`src/rtl/hp2vga_pkg.sv`:
```
// Shared definitions for the TVP video capture front end.
//   lock_state_t : encodings of the line-lock state machine
//   CNT_SAT      : saturation value of the 10-bit line/pixel counters
//   MATCH_LOCK   : number of consecutive good lines needed to lock
//   sat_inc()    : 10-bit increment that sticks at CNT_SAT
package hp2vga_pkg;

    typedef enum logic [1:0] {
        LK_UNLOCKED = 2'd0,
        LK_TRACK    = 2'd1,
        LK_LOCK     = 2'd2
    } lock_state_t;

    localparam logic [9:0] CNT_SAT    = 10'd1023;
    localparam logic [1:0] MATCH_LOCK = 2'd3;

    function automatic logic [9:0] sat_inc(input logic [9:0] v);
        return (v == CNT_SAT) ? v : v + 10'd1;
    endfunction

endpackage

```
`src/rtl/tvp_edge_detect.sv`:
```
// Two-stage input register with a single edge pulse.
//   clk, rst_n : clock, asynchronous active-low reset
//   d          : raw input (a sync line, idle high)
//   pulse      : high for one cycle when stage1/stage2 show the selected edge
//                (RISE=1: stage2=0, stage1=1; RISE=0: stage2=1, stage1=0)
// Both stages reset to 1 so an idle-high sync line produces no edge at reset.
module tvp_edge_detect #(
    parameter logic RISE = 1'b1
) (
    input  logic clk,
    input  logic rst_n,
    input  logic d,
    output logic pulse
);

    logic s1_q, s1_d;
    logic s2_q, s2_d;

    always_comb begin
        s1_d = d;
        s2_d = s1_q;
    end

    always_ff @(posedge clk or negedge rst_n) begin
        if (!rst_n) begin
            s1_q <= 1'b1;
            s2_q <= 1'b1;
        end else begin
            s1_q <= s1_d;
            s2_q <= s2_d;
        end
    end

    assign pulse = RISE ? (s1_q & ~s2_q) : (~s1_q & s2_q);

endmodule

```
`src/rtl/tvp_capture.sv`:
```
// Captures active video from a TVP-style decoder into a pixel write port.
//   TVP_CLK, RST_N          : pixel clock, asynchronous active-low reset
//   TVP_HSYNC, TVP_VSYNC    : active-low line / frame sync
//   TVP_VIDEO[9:0]          : pixel sample
//   PIX_X, PIX_Y, PIX_DATA  : active pixel coordinates and top 8 data bits
//   PIX_VALID               : write strobe for X/Y/DATA
//   LINE_LEN                : last measured line length in clocks
//   LOCKED                  : line timing stable (four identical lines seen)
//   FRAME_START             : one-clock pulse at the first line of a frame
// The line starts on the HSYNC rising edge. H_CNT is aligned with the second
// video stage, so the sample taken together with the first high HSYNC sample
// has H_CNT=0 and every output lands two clocks after the sampling edge.
module tvp_capture
    import hp2vga_pkg::*;
#(
    parameter int unsigned H_START  = 16,
    parameter int unsigned H_ACTIVE = 640,
    parameter int unsigned V_START  = 0,
    parameter int unsigned V_ACTIVE = 480,
    parameter int unsigned LINE_MIN = 64
) (
    input  logic       TVP_CLK,
    input  logic       RST_N,
    input  logic       TVP_HSYNC,
    input  logic       TVP_VSYNC,
    input  logic [9:0] TVP_VIDEO,
    output logic [9:0] PIX_X,
    output logic [9:0] PIX_Y,
    output logic [7:0] PIX_DATA,
    output logic       PIX_VALID,
    output logic [9:0] LINE_LEN,
    output logic       LOCKED,
    output logic       FRAME_START
);

    logic hs_rise;
    logic vs_fall;

    tvp_edge_detect #(.RISE(1'b1)) u_hs_edge (
        .clk   (TVP_CLK),
        .rst_n (RST_N),
        .d     (TVP_HSYNC),
        .pulse (hs_rise)
    );

    tvp_edge_detect #(.RISE(1'b0)) u_vs_edge (
        .clk   (TVP_CLK),
        .rst_n (RST_N),
        .d     (TVP_VSYNC),
        .pulse (vs_fall)
    );

    logic [9:0]  vid_s1_q, vid_s1_d;
    logic [9:0]  vid_s2_q, vid_s2_d;
    logic [9:0]  h_cnt_q, h_cnt_d;
    logic [9:0]  v_cnt_q, v_cnt_d;
    logic        arm_q, arm_d;
    logic [9:0]  line_len_q, line_len_d;
    logic        frame_start_q, frame_start_d;
    lock_state_t state_q, state_d;
    logic [1:0]  match_q, match_d;
    logic        locked_q, locked_d;
    logic        pix_valid_q, pix_valid_d;
    logic [9:0]  pix_x_q, pix_x_d;
    logic [9:0]  pix_y_q, pix_y_d;
    logic [7:0]  pix_data_q, pix_data_d;

    logic [9:0]  new_len;
    logic        good_line;
    logic        frame_go;
    logic        in_h;
    logic        in_v;

    // Counters, line length and frame arming
    always_comb begin
        vid_s1_d = TVP_VIDEO;
        vid_s2_d = vid_s1_q;

        new_len    = h_cnt_q + 10'd1;
        h_cnt_d    = hs_rise ? 10'd0 : sat_inc(h_cnt_q);
        line_len_d = hs_rise ? new_len : line_len_q;

        // A VSYNC fall in the same cycle as the HSYNC rise counts as already
        // armed, so that very HSYNC edge begins the frame.
        frame_go      = hs_rise & (arm_q | vs_fall);
        arm_d         = (arm_q | vs_fall) & ~hs_rise;
        frame_start_d = frame_go;

        v_cnt_d = v_cnt_q;
        if (frame_go) begin
            v_cnt_d = 10'd0;
        end else if (hs_rise) begin
            v_cnt_d = sat_inc(v_cnt_q);
        end

        good_line = (new_len == line_len_q) && (32'(new_len) >= LINE_MIN);
    end

    // Lock state machine: next state and match count
    always_comb begin
        state_d = state_q;
        match_d = match_q;
        case (state_q)
            LK_UNLOCKED: begin
                if (hs_rise && good_line) begin
                    state_d = LK_TRACK;
                    match_d = 2'd1;
                end
            end
            LK_TRACK: begin
                if (hs_rise) begin
                    if (good_line) begin
                        match_d = match_q + 2'd1;
                        if (match_q + 2'd1 == MATCH_LOCK) begin
                            state_d = LK_LOCK;
                        end
                    end else begin
                        state_d = LK_UNLOCKED;
                        match_d = 2'd0;
                    end
                end
            end
            LK_LOCK: begin
                // A saturated H_CNT means HSYNC has gone missing.
                if ((hs_rise && !good_line) || (h_cnt_q == CNT_SAT)) begin
                    state_d = LK_UNLOCKED;
                    match_d = 2'd0;
                end
            end
            default: begin
                state_d = LK_UNLOCKED;
                match_d = 2'd0;
            end
        endcase
        locked_d = (state_d == LK_LOCK);
    end

    // Pixel write port
    always_comb begin
        in_h = (32'(h_cnt_q) >= H_START) && (32'(h_cnt_q) < H_START + H_ACTIVE);
        in_v = (32'(v_cnt_q) >= V_START) && (32'(v_cnt_q) < V_START + V_ACTIVE);

        pix_valid_d = (state_q == LK_LOCK) && in_h && in_v;
        pix_x_d     = pix_valid_d ? (h_cnt_q - H_START[9:0]) : pix_x_q;
        pix_y_d     = pix_valid_d ? (v_cnt_q - V_START[9:0]) : pix_y_q;
        pix_data_d  = vid_s2_q[9:2];
    end

    always_ff @(posedge TVP_CLK or negedge RST_N) begin
        if (!RST_N) begin
            vid_s1_q      <= 10'd0;
            vid_s2_q      <= 10'd0;
            h_cnt_q       <= 10'd0;
            v_cnt_q       <= 10'd0;
            arm_q         <= 1'b0;
            line_len_q    <= 10'd0;
            frame_start_q <= 1'b0;
            state_q       <= LK_UNLOCKED;
            match_q       <= 2'd0;
            locked_q      <= 1'b0;
            pix_valid_q   <= 1'b0;
            pix_x_q       <= 10'd0;
            pix_y_q       <= 10'd0;
            pix_data_q    <= 8'd0;
        end else begin
            vid_s1_q      <= vid_s1_d;
            vid_s2_q      <= vid_s2_d;
            h_cnt_q       <= h_cnt_d;
            v_cnt_q       <= v_cnt_d;
            arm_q         <= arm_d;
            line_len_q    <= line_len_d;
            frame_start_q <= frame_start_d;
            state_q       <= state_d;
            match_q       <= match_d;
            locked_q      <= locked_d;
            pix_valid_q   <= pix_valid_d;
            pix_x_q       <= pix_x_d;
            pix_y_q       <= pix_y_d;
            pix_data_q    <= pix_data_d;
        end
    end

    assign PIX_X       = pix_x_q;
    assign PIX_Y       = pix_y_q;
    assign PIX_DATA    = pix_data_q;
    assign PIX_VALID   = pix_valid_q;
    assign LINE_LEN    = line_len_q;
    assign LOCKED      = locked_q;
    assign FRAME_START = frame_start_q;

endmodule
```
`config.mk`:
```
export PLATFORM = asap7
export DESIGN_NAME = tvp_capture
export DESIGN_NICKNAME = d
export VERILOG_FILES = /design/src/rtl/hp2vga_pkg.sv /design/src/rtl/tvp_edge_detect.sv /design/src/rtl/tvp_capture.sv
export SDC_FILE = /design/constraint.sdc
export NUM_CORES = 1
export LEC_CHECK = 0
export BUFFER_PORTS_ARGS = -buffer_cell BUFx2_ASAP7_75t_R
export CORE_ASPECT_RATIO = 1.2
export CORE_UTILIZATION = 28
export CORNER = BC
export DETAILED_ROUTE_END_ITERATION = 7
export SYNTH_ARGS = -nofsm -noshare
export SYNTH_HDL_FRONTEND = slang
export SYNTH_SLANG_ARGS = --single-unit
```
`constraint.sdc`:
```
# times in ps, capacitances in fF
create_clock -name TVP_CLK -period 540 [get_ports TVP_CLK]
set_input_delay 27 -clock TVP_CLK [delete_from_list [all_inputs] [get_ports TVP_CLK]]
set_output_delay 27 -clock TVP_CLK [all_outputs]
set_load 5 [all_outputs]
```
# Word-level counts from Yosys, hierarchy flattened
# Cells that the tools add are included.
[word_totals]
reg_bits = 90
in_bits = 14
output_inout_bits = 41
elab_cells = 74
[op_classes]
n_addsub = 4
order_cmp = 4
n_eq_ne = 12
muxes = 16
n_bitwise = 8
reduce_logical = 12
[op_table]
columns = ["operator", "count"]
rows = [
  ["$mux W10", 5],
  ["$add A10 B1 Y10 const B", 2],
  ["$eq A10 B10 Y1 const B", 2],
  ["$mux W2", 9],
  ["$pmux W2 S3", 2],
  ["$eq A10 B10 Y1", 1],
  ["$ge A10 B5 Y1 const B", 1],
  ["$ge A10 B7 Y1 const B", 1],
  ["$lt A10 B10 Y1 const B", 1],
  ["$lt A10 B9 Y1 const B", 1],
  ["$ne A2 B2 Y1 const B", 5],
  ["$sub A10 B5 Y10 const B", 1],
  ["$eq A2 B2 Y1 const B", 3],
  ["$logic_and A1 B1 Y1", 6],
  ["$and A1 B1 Y1", 4],
  ["$not A1 Y1", 3],
  ["$reduce_and A3 Y1", 1],
  ["$add A2 B1 Y2 const B", 1],
  ["$eq A2 B1 Y1 const B", 1],
  ["$logic_not A2 Y1", 1],
  ["$reduce_and A2 Y1", 1],
  ["$reduce_bool A2 Y1", 1],
  ["$logic_not A1 Y1", 1],
  ["$logic_or A1 B1 Y1", 1],
  ["$or A1 B1 Y1", 1],
]

# Logic depth before layout (Yosys ltp)
# Gate-level depths: netlist of run 1.
[logic_depth]
word_depth = 9
depth_mapped = 10
ltp_nobuf = 8

# Modules after synthesis
# Synthesis of run 1 repeated with hierarchy kept, for this count alone.
[unflattened]
hier_cells = 366
area_unflattened_um2 = 56.862
[modules_own_cells]
columns = ["mod", "n_inst", "cells_per_inst", "area_per_inst_um2", "seq_area_each_um2"]
rows = [
  ["tvp_capture", 1, 356, 54.792, 30.705],
  ["tvp_edge_detect", 2, 5, 1.035, 0.758],
]

# Least setup slack after synthesis of run 1
# No wires, ideal clock.
[synth_timing]
path_kind = "register to register"
from = "register v_cnt_q[0]"
to = "register v_cnt_q[6]"
setup_ps = 14.7
arrival_ps = 246.3
required_time_ps = 525.3
setup_slack_ps = 279.0
stages_incl_launch_ff = 10
path_buffers = 1
period_less_slack_ps = 261.0
cell_sequence = "DFFASRHQNx1 -> BUFx2 -> OR5x1 -> OR4x1 -> OR4x1 -> NAND2x2 -> OR4x2 -> OR4x1 -> XOR2x1 -> AND2x2"
[synth_between]
elab_chain_len = 4
word_cells_on_any_way = 7
classes_between = "add/sub (1); eq/ne (2); mux (3); reduce/logical (1)"
[synth_lines]
columns = ["element", "line_no", "text"]
rows = [
  ["start, declared", "tvp_capture.sv:56", "logic [9:0] v_cnt_q, v_cnt_d;"],
  ["start signal, assigned", "tvp_capture.sv:169", "v_cnt_q <= v_cnt_d;"],
  ["$add A10 B1 Y10", "hp2vga_pkg.sv:18", "return (v == CNT_SAT) ? v : v + 10'd1;"],
  ["$mux W10", "hp2vga_pkg.sv:18", ""],
  ["$mux W10", "tvp_capture.sv:92", "end else if (hs_rise) begin"],
  ["$mux W10", "tvp_capture.sv:90", "if (frame_go) begin"],
]
# Parallel ways exist; a longest one is shown, timed or not. The select of a mux whose other input is x is not followed.
# A chain may end at the register's enable or synchronous reset.

# Worst setup path after layout of run 1
[layout_timing]
from = "register h_cnt_q[4]"
to = "register pix_x_q[4] (netlist: PIX_X[4])"
[layout_between]
elab_chain_len = 4
word_cells_on_any_way = 6
classes_between = "add/sub (1); order compare (2); reduce/logical (3)"
[layout_lines]
columns = ["element", "line_no", "text"]
rows = [
  ["start, declared", "tvp_capture.sv:55", "logic [9:0] h_cnt_q, h_cnt_d;"],
  ["start signal, assigned", "tvp_capture.sv:168", "h_cnt_q <= h_cnt_d;"],
  ["$ge A10 B5 Y1 / $lt A10 B10 Y1 (equally long branches)", "tvp_capture.sv:140", "in_h = (32'(h_cnt_q) >= H_START) && (32'(h_cnt_q) < H_START + H_ACTIVE);"],
  ["$logic_and A1 B1 Y1", "tvp_capture.sv:140", ""],
  ["$logic_and A1 B1 Y1 (2 in series)", "tvp_capture.sv:143", "pix_valid_d = (state_q == LK_LOCK) && in_h && in_v;"],
  ["end signal, assigned", "tvp_capture.sv:177", "pix_x_q <= pix_x_d;"],
  ["end, declared", "tvp_capture.sv:64", "logic [9:0] pix_x_q, pix_x_d;"],
]
# Parallel ways exist; a longest one is shown, timed or not.

==> results of run 1 <==
[layout make-up]
| type | instances | area (sq um) | area share |
|---|---|---|---|
| repair buffers | 84 | 6.14 | 0.0869 |
| clock inverters | 5 | 0.714 | 0.0101 |
| tie cells | 85 | 3.72 | 0.0526 |
| flip-flops and latches | 85 | 32.2 | 0.456 |
| inverters | 68 | 2.97 | 0.0421 |
| well taps | 114 | 3.32 | 0.0470 |
| multi-input cells | 194 | 20.3 | 0.288 |
| clock buffers | 11 | 1.22 | 0.0173 |
[timing repair]
| action | 4_1_cts | 5_1_grt |
|---|---|---|
| endpoints found under the hold margin | 18 | 0 |
| hold buffers | 31 | 0 |
| setup buffers | 0 | 0 |
| endpoints found under the setup margin | 0 | 0 |
[cell families (layout without fill, tap and decap cells)]
| kind of cell | Yosys count | count (layout) | synth area share |
|---|---|---|---|
| XOR/XNOR | 20 | 20 | 0.0564 |
| buffers and inverters | 86 | 168 | 0.0796 |
| AND/OR/NAND/NOR | 98 | 98 | 0.159 |
| flip-flops | 85 | 85 | 0.564 |
| other | 1 | 85 | 0.000765 |
| AO/OA/AOI/OAI | 76 | 76 | 0.140 |
[state kept, by name (all words and copies together), names as in the netlist, 2 cells and up]
register / count
LINE_LEN: 10
PIX_X: 10
PIX_Y: 10
h_cnt_q: 10
v_cnt_q: 10
PIX_DATA: 8
vid_s1_q: 8
vid_s2_q: 8
match_q: 2
[critical path, stage by stage (launching register included)]
cell and delay [ps]:
DFFASRHQNx1 78, AND3x1 37, OA21x2 20, OAI21x1 12, AO21x1 29, INVx1 87
AND2x2 32, AO21x1 12
[layout by cell type, fill, tap and decap left out, types with 10 or more instances in the layout]
cell | synthesis | final
DFFASRHQNx1 | 85 | 85
TIEHIx1 | 1 | 85
BUFx2 | 12 | 84
INVx1 | 68 | 68
NAND2x1 | 27 | 27
OA21x2 | 24 | 24
AO21x1 | 21 | 21
AND2x2 | 20 | 20
OAI21x1 | 14 | 14
AND3x1 | 12 | 12
XOR2x2 | 10 | 10
[routing by layer]
| metal | share of wire | track usage | vias up | routed length, um |
|---|---|---|---|---|
| M4 | 0.092 | 0.0225 | 27 | 90 |
| M6 | 0 | 0 | 0 | 0 |
| M7 | 0 | 0 | - | 0 |
| M5 | 0.023 | 0.0127 | 0 | 23 |
| M1 | - | - | 1404 | - |
| M3 | 0.50 | 0.0973 | 162 | 492 |
| M2 | 0.38 | 0.101 | 2054 | 376 |
[path summary, 6_finish.rpt]
check                              end  cells past startpoint
max in group asynchronous   v_cnt_q[0]                      3
max reg2reg                   PIX_X[4]                      7
min reg2reg                PIX_DATA[0]                      1
min                           PIX_Y[4]                      2
max                           PIX_X[4]                      7
min in group TVP_CLK       vid_s1_q[8]                      4
[stage by stage]
stage,util,power (mW),instance area (sq um)
floorplan,-,0.291,60.8
global route,0.353,0.473,70.7
global placement,0.332,0.304,66.5
finish,0.353,0.456,70.7
CTS,0.353,0.461,70.7
detailed placement,0.332,0.306,66.5
[power breakdown]
part           switching [mW]  leakage, nW  internal, mW
Combinational          0.0500         22.8        0.0542
Clock                  0.0888         1.35        0.0620
Sequential             0.0219         9.18         0.179
==> impl_metrics.py, run 1 <==
metrics = {
    "finish": {
        "fin_cells": 646,
        "antenna_cells": 0,
        "nets": 541,
        "areaGrowthSynthToFinish_pct": 23.6,
        "fill_cells": 969,
        "drive_gt1_frac": 0.340,
    },
    "global_route": {
        "gr-total-overflow": 0,
        "grt_pass1_wl_um": 1630,
        "track_usage": 0.0477,
        "grt_max_degree": 49,
        "grt_pass1_vias": 3494,
    },
    "setup_path": {
        "crit_arrival_ps": 359,
        "crit_path_start": "h_cnt_q[4]",
        "r2r-start": "h_cnt_q[4]",
        "endpoint_kind": "flip-flop",
        "rrSetupSlack_ps": 217,
        "start_kind": "flip-flop",
        "cp.required_ps": 576,
        "crit_type": "reg -> reg",
        "critPathMaxFanout": 32,
    },
    "logic_synthesis": {
        "synth_commonest_cells": "85 x DFFASRHQNx1, 68 x INVx1, 27 x NAND2x1",
        "ys_seq_area_frac": 0.564,
        "synth_area_sq_um": 57.2,
        "synth_cells": 366,
        "yosysWarnings": 1,
        "synthTopCellsByArea": "DFFASRHQNx1 56%, INVx1 5.2%, OA21x2 4.3%",
        "synth.top_cell.area_share": 0.564,
        "synth_area_leader_cell": "DFFASRHQNx1",
        "synth_seq_cells": 85,
        "ys_types": 35,
        "ys.flop_type": "DFFASRHQNx1",
        "yosysMostFrequentCell": "DFFASRHQNx1",
        "async_flop_share": 1.00,
        "syn_avg_cell_area_sq_um": 0.156,
    },
    "sta": {
        "report.final.hold_viol_count": 0,
        "tightest_slew_ps": 197,
        "fin_crit_sh": 0.598,
        "whs_ps": 4.53,
        "fin_tns_setup_ps": 0,
        "finalSetupViolCount": 0,
        "fmax_mhz": 3100,
        "setup_slack_ps": 217,
        "fin_crit_ps": 323,
        "maxSlewViolCount": 0,
        "slew_headroom": 0.384,
        "fin_worst_skew_ps": 3.60,
        "rsz0062_at_grt": "false",
    },
    "placement": {
        "io_buffers": 52,
        "dp_slack_ps": 217,
        "post-dp-hpwl_um": 697,
        "gp_congestion": 0.548,
        "dpl.cell_count": 599,
    },
    "clocking": {
        "htree_num_levels": 3,
        "cts_tree": "built",
        "cts_resized": 0,
        "clk_pin_slew_ps": 22,
        "cts-root-buf": "BUFx4",
        "clock_sinks": 85,
        "cts_buffer_depth": 2,
        "numCtsBuffers": 9,
        "clk_latency_ps": 49,
    },
    "hold_path": {
        "hold_path_class": "in -> async",
    },
    "drt": {
        "route.vias.total": 3647,
        "drtIter0Drc": 95,
        "wl_um": 981,
        "drtPass1Iterations": 4,
        "antenna_left": 0,
        "viasPerCell": 5.65,
        "drcViolationCount": 0,
        "routedWlPerCell_um": 1.52,
    },
    "floorplanning": {
        "start_util": 0.285,
        "die_w_um": 15.0,
        "die_area_sq_um": 265,
        "rows": 57,
        "core_sq_um": 200,
        "fp.dieH_um": 17.7,
        "ios": 55,
    },
    "power": {
        "powerDensity_mw_per_mm2": 6460,
        "leakage_nw": 33.3,
        "peakVddDrop_v": 0.00193,
    },
    "run": {
        "drv_cap": 0,
    },
    "outcome": {
        "outcome": "completed",
    },
}
Power figures use the tool's default switching activity.
==> run 2: changes to the inputs <==
ABC_AREA = 1   (was default)
clock period = 300 ps   (was 540 ps; I/O delays follow)
==> run 2 against run 1 <==
Effect of this change:
- largest power group unchanged
- sequential cell count is the same
- first-iteration DRC count shrank 11%
- critical path depth grew 5
- global-route usage grew 0.060 points
- combinational power grew 150%
- design area grew 9.5%
- worst setup slack lost 190 ps
==> impl_metrics.py, run 2 <==
metrics = {
    "sta": {
        "fmax_mhz": 3660,
        "fin_crit_ps": 273,
        "report.final.hold_viol_count": 0,
        "fin_crit_sh": 0.910,
        "finalSetupViolCount": 0,
        "fin_worst_skew_ps": 3.58,
        "slew_headroom": 0.500,
        "fin_tns_setup_ps": 0,
        "rsz0062_at_grt": "false",
        "whs_ps": 2.29,
        "maxSlewViolCount": 0,
        "tightest_slew_ps": 160,
    },
    "drt": {
        "drtPass1Iterations": 4,
        "drcViolationCount": 0,
        "wl_m4_um": 71,
        "m2_length_um": 404,
        "wl_m3_um": 567,
        "antenna_left": 0,
        "drtIter0Drc": 85,
        "viasPerCell": 5.47,
        "wl_um": 1080,
        "route.vias.total": 4000,
        "routedWlPerCell_um": 1.48,
    },
    "clocking": {
        "cts-root-buf": "BUFx4",
        "clock_sinks": 85,
        "htree_num_levels": 3,
        "cts_tree": "built",
        "clk_latency_ps": 49,
        "numCtsBuffers": 9,
        "clk_pin_slew_ps": 21,
        "cts_buffer_depth": 2,
        "cts_setup_buffers": 0,
    },
    "logic_synthesis": {
        "synthTopCellsByArea": "DFFASRHQNx1 52%, NOR2x1 7.6%, INVx1 6.5%",
        "synth_area_leader_cell": "DFFASRHQNx1",
        "yosysMostFrequentCell": "INVx1",
        "syn_avg_cell_area_sq_um": 0.146,
        "synth_commonest_cells": "92 x INVx1, 85 x DFFASRHQNx1, 54 x NOR2x1",
        "ys.flop_type": "DFFASRHQNx1",
        "ys_types": 30,
        "async_flop_share": 1.00,
        "ys_seq_area_frac": 0.520,
        "yosysWarnings": 1,
        "synth_area_sq_um": 62.0,
        "synth_seq_cells": 85,
        "synth_cells": 423,
        "synth.top_cell.area_share": 0.520,
    },
    "floorplanning": {
        "core_sq_um": 219,
        "die_w_um": 15.6,
        "ios": 55,
        "rows": 60,
        "fp.dieH_um": 18.3,
        "start_util": 0.283,
        "die_area_sq_um": 285,
    },
    "global_route": {
        "grt_max_degree": 46,
        "gr-total-overflow": 0,
        "track_usage": 0.0483,
        "grt_pass1_wl_um": 1810,
        "grt_pass1_vias": 3914,
    },
    "setup_path": {
        "r2r-start": "h_cnt_q[5]",
        "critPathMaxFanout": 5,
        "crit_type": "reg -> reg",
        "start_kind": "flip-flop",
        "cp.required_ps": 335,
        "rrSetupSlack_ps": 27,
        "crit_path_start": "h_cnt_q[5]",
        "reg2reg_depth": 12,
        "endpoint_kind": "flip-flop",
        "crit-reg2reg-capture": "match_q[1]",
        "crit_arrival_ps": 308,
    },
    "finish": {
        "drive_gt1_frac": 0.268,
        "fill_cells": 1039,
        "areaGrowthSynthToFinish_pct": 24.9,
        "antenna_cells": 0,
        "nets": 621,
        "final_cell_mix": "94 x BUFx2, 92 x INVx1, 85 x DFFASRHQNx1, 85 x TIEHIx1, 54 x NOR2x1",
        "layout_commonest_cell": "BUFx2",
    },
    "power": {
        "powerDensity_mw_per_mm2": 11400,
        "leakage_nw": 35.3,
        "peakVddDrop_v": 0.00276,
    },
    "placement": {
        "io_buffers": 52,
        "gp_congestion": 0.544,
        "post-dp-hpwl_um": 806,
    },
    "hold_path": {
        "hold_path_class": "in -> async",
    },
    "run": {
        "drv_cap": 0,
    },
    "outcome": {
        "outcome": "completed",
    },
}
## run 2: cell families (layout without fill, tap and decap cells)
logic type / after synthesis / in the layout / synth area share
XOR/XNOR: 10 / 10 / 0.0259
other: 1 / 85 / 0.000706
buffers and inverters: 109 / 213 / 0.0906
AO/OA/AOI/OAI: 87 / 87 / 0.145
flip-flops: 85 / 85 / 0.520
AND/OR/NAND/NOR: 131 / 131 / 0.218
## run 2: through the flow
step | util | power [mW] | worst slack [ps] | cells | cell area [sq um]
3_3_place_gp | 0.331 | 0.619 | 35.7 | 674 | 72.4
2_1_floorplan | - | 0.594 | 52.5 | 507 | 65.6
3_5_place_dp | 0.331 | 0.624 | 32.8 | 674 | 72.4
5_1_grt | 0.354 | 0.918 | 18.7 | 731 | 77.4
4_1_cts | 0.354 | 0.891 | 27.9 | 731 | 77.4
6_report | 0.354 | 0.884 | 27.0 | 731 | 77.4
## run 2: what timing repair did
action                    in CTS  in global routing
hold buffers                  42                  0
resized for setup              0                  0
hold endpoints to repair      46                  0
## run 2: layout make-up
class / count / area (sq um) / area share
timing repair buffer: 101 / 7.58 / 0.0980
tie: 85 / 3.72 / 0.0480
tap: 120 / 3.50 / 0.0452
inverter: 97 / 4.33 / 0.0560
clock inverter: 6 / 1.05 / 0.0136
multi-input combinational: 228 / 24.1 / 0.311
sequential: 85 / 32.2 / 0.416
clock buffer: 9 / 0.919 / 0.0119
## run 2: worst max path at each step
stage / endpoint / slack [ps]
floorplan: match_q[1] / 52
global placement: match_q[1] / 36
detailed placement: match_q[1] / 33
CTS: match_q[1] / 28
global route: match_q[1] / 19
finish: match_q[1] / 27
## run 2: critical path, stage by stage, from the launching register on
cell and delay, ps:
DFFASRHQNx1 59, NOR2x1 25, NAND2x1 25, NOR2x2 17, AOI21x1 24, NOR3x1 21, NOR2x2 13, NOR2x2 13
INVx3 8, NOR2x1 12, OAI21x1 15, OAI21x1 12, NAND2x2 10
## run 2: per-layer routing
layer	up-vias	global-route usage	share of wire
M1	1563	-	-
M2	2247	0.0990	0.37
M3	146	0.102	0.52
M4	44	0.0154	0.065
M5	0	0.0188	0.038
M6	0	0	0
M7	-	0	0
## run 2: power by group
part           switching, mW  internal [mW]
logic                  0.151          0.107
registers             0.0374          0.329
clock network          0.170         0.0896
==> run 3: changes to the inputs <==
ABC_AREA = default   (was 1)
==> run 3 against run 2 <==
Effect of this change:
- design area is 6.2% lower
- critical path depth is 4 lower
- register-to-register slack better by 2 ps
- critical path type unchanged
- critical endpoint is now v_cnt_q[6]
- highest routed layer unchanged
==> impl_metrics.py, run 3 (synthesis gave the netlist of run 1 again) <==
metrics = {
    "clocking": {
        "cts-root-buf": "BUFx4",
        "htree_num_levels": 3,
        "cts_setup_buffers": 0,
        "numCtsBuffers": 9,
        "hold_buffers": 44,
        "cts_resized": 0,
        "clk_latency_ps": 49,
        "clk_pin_slew_ps": 19,
        "cts_buffer_depth": 2,
        "clock_sinks": 85,
        "cts_tree": "built",
    },
    "setup_path": {
        "crit_chain": "OR5x1 > OR4x1 > OR4x1 > NAND2x2 > OR4x2 > OR4x1 > XOR2x1 > AND2x2",
        "crit-reg2reg-capture": "v_cnt_q[6]",
        "reg2reg_depth": 8,
        "crit_path_start": "v_cnt_q[1]",
        "r2r-start": "v_cnt_q[1]",
        "rrSetupSlack_ps": 29,
        "crit_arrival_ps": 307,
        "cp_common_cell": "OR4x1",
        "start_kind": "flip-flop",
        "critPathMaxFanout": 6,
        "crit_type": "reg -> reg",
        "max_stage_delay_ps": 57,
        "cp.required_ps": 336,
        "endpoint_kind": "flip-flop",
        "slowest_stage": "DFFASRHQNx1",
    },
    "finish": {
        "areaGrowthSynthToFinish_pct": 27.0,
        "fill_cells": 955,
        "layout_commonest_cell": "BUFx2",
        "nets": 569,
        "final_util": 0.362,
        "drive_gt1_frac": 0.372,
        "postLayoutCellArea_sq_um": 72.6,
        "antenna_cells": 0,
        "final_cell_mix": "98 x BUFx2, 85 x DFFASRHQNx1, 85 x TIEHIx1",
    },
    "sta": {
        "maxSlewViolCount": 0,
        "rsz0062_at_grt": "false",
        "fmax_mhz": 3690,
        "fin_tns_setup_ps": 0,
        "slew_headroom": 0.550,
        "whs_ps": 11.2,
        "fin_crit_ps": 271,
        "tightest_slew_ps": 144,
        "fin_worst_skew_ps": 3.74,
        "finalSetupViolCount": 0,
        "fin_crit_sh": 0.903,
        "report.final.hold_viol_count": 0,
    },
    "drt": {
        "wl_um": 1040,
        "drtPass1Iterations": 3,
        "wl_m3_um": 519,
        "viasPerCell": 5.69,
        "wl_m4_um": 98,
        "antenna_left": 0,
        "m2_length_um": 397,
        "routedWlPerCell_um": 1.55,
        "drtIter0Drc": 85,
        "drcViolationCount": 0,
        "route.vias.total": 3827,
    },
    "power": {
        "total_power_uw": 834,
        "peakVddDrop_v": 0.00317,
        "leakage_nw": 35.5,
        "powerDensity_mw_per_mm2": 11500,
    },
    "placement": {
        "gp_congestion": 0.560,
        "post_dp_cell_area_sq_um": 67.7,
        "io_buffers": 52,
        "post-dp-hpwl_um": 721,
    },
    "global_route": {
        "grt_pass1_vias": 3666,
        "grt_pass1_wl_um": 1720,
        "gr-total-overflow": 0,
        "track_usage": 0.0503,
        "grt_max_degree": 43,
    },
    "floorplanning": {
        "fp.dieH_um": 17.7,
        "die_area_sq_um": 265,
        "rows": 57,
        "core_sq_um": 200,
        "die_w_um": 15.0,
        "ios": 55,
        "start_util": 0.285,
    },
    "hold_path": {
        "hold_path_class": "in -> async",
    },
    "outcome": {
        "outcome": "completed",
    },
    "run": {
        "drv_cap": 0,
    },
}
run 3: per-layer routing:
metal,vias up,track usage,share of wire
M1,1460,-,-
M2,2155,0.111,0.38
M3,180,0.0995,0.50
M4,32,0.0212,0.094
M5,0,0.0150,0.025
M6,0,0,0
M7,-,0,0
run 3: worst max-delay path by stage:
| stage | cells past startpoint | to |
|---|---|---|
| after floorplan | 9 | v_cnt_q[6] |
| final | 8 | v_cnt_q[6] |
| after detailed placement | 8 | v_cnt_q[6] |
| after global routing | 8 | v_cnt_q[6] |
| after CTS | 8 | v_cnt_q[6] |
| after global placement | 8 | match_q[1] |
run 3: per-stage QoR:
stage               instances  worst slack [ps]
floorplan                 450              39.1
detailed placement        613              33.7
finish                    673              29.0
global route              673              20.8
CTS                       672              30.2
global placement          613              35.3
run 3: critical path, delay by kind of cell (launching register included):
| kind | cells | cell delay, ps |
|---|---|---|
| AND/OR/NAND/NOR | 7 | 184 |
| flip-flops | 1 | 57 |
| XOR/XNOR | 1 | 16 |
run 3: report_power, final:
group          switching [mW]  internal (mW)  total (mW)
clock network           0.147          0.119       0.266
logic                   0.113          0.112       0.225
registers              0.0207          0.323       0.344
run 3: cell type report:
cell class                 count  area [sq um]  share of cell area
sequential                    85          32.2               0.444
multi-input combinational    194          20.3               0.280
timing repair buffer         112          8.38               0.115
tie                           85          3.72              0.0512
tap                          114          3.32              0.0458
inverter                      68          2.97              0.0410
clock buffer                  12          1.40              0.0193
clock inverter                 3         0.233             0.00321
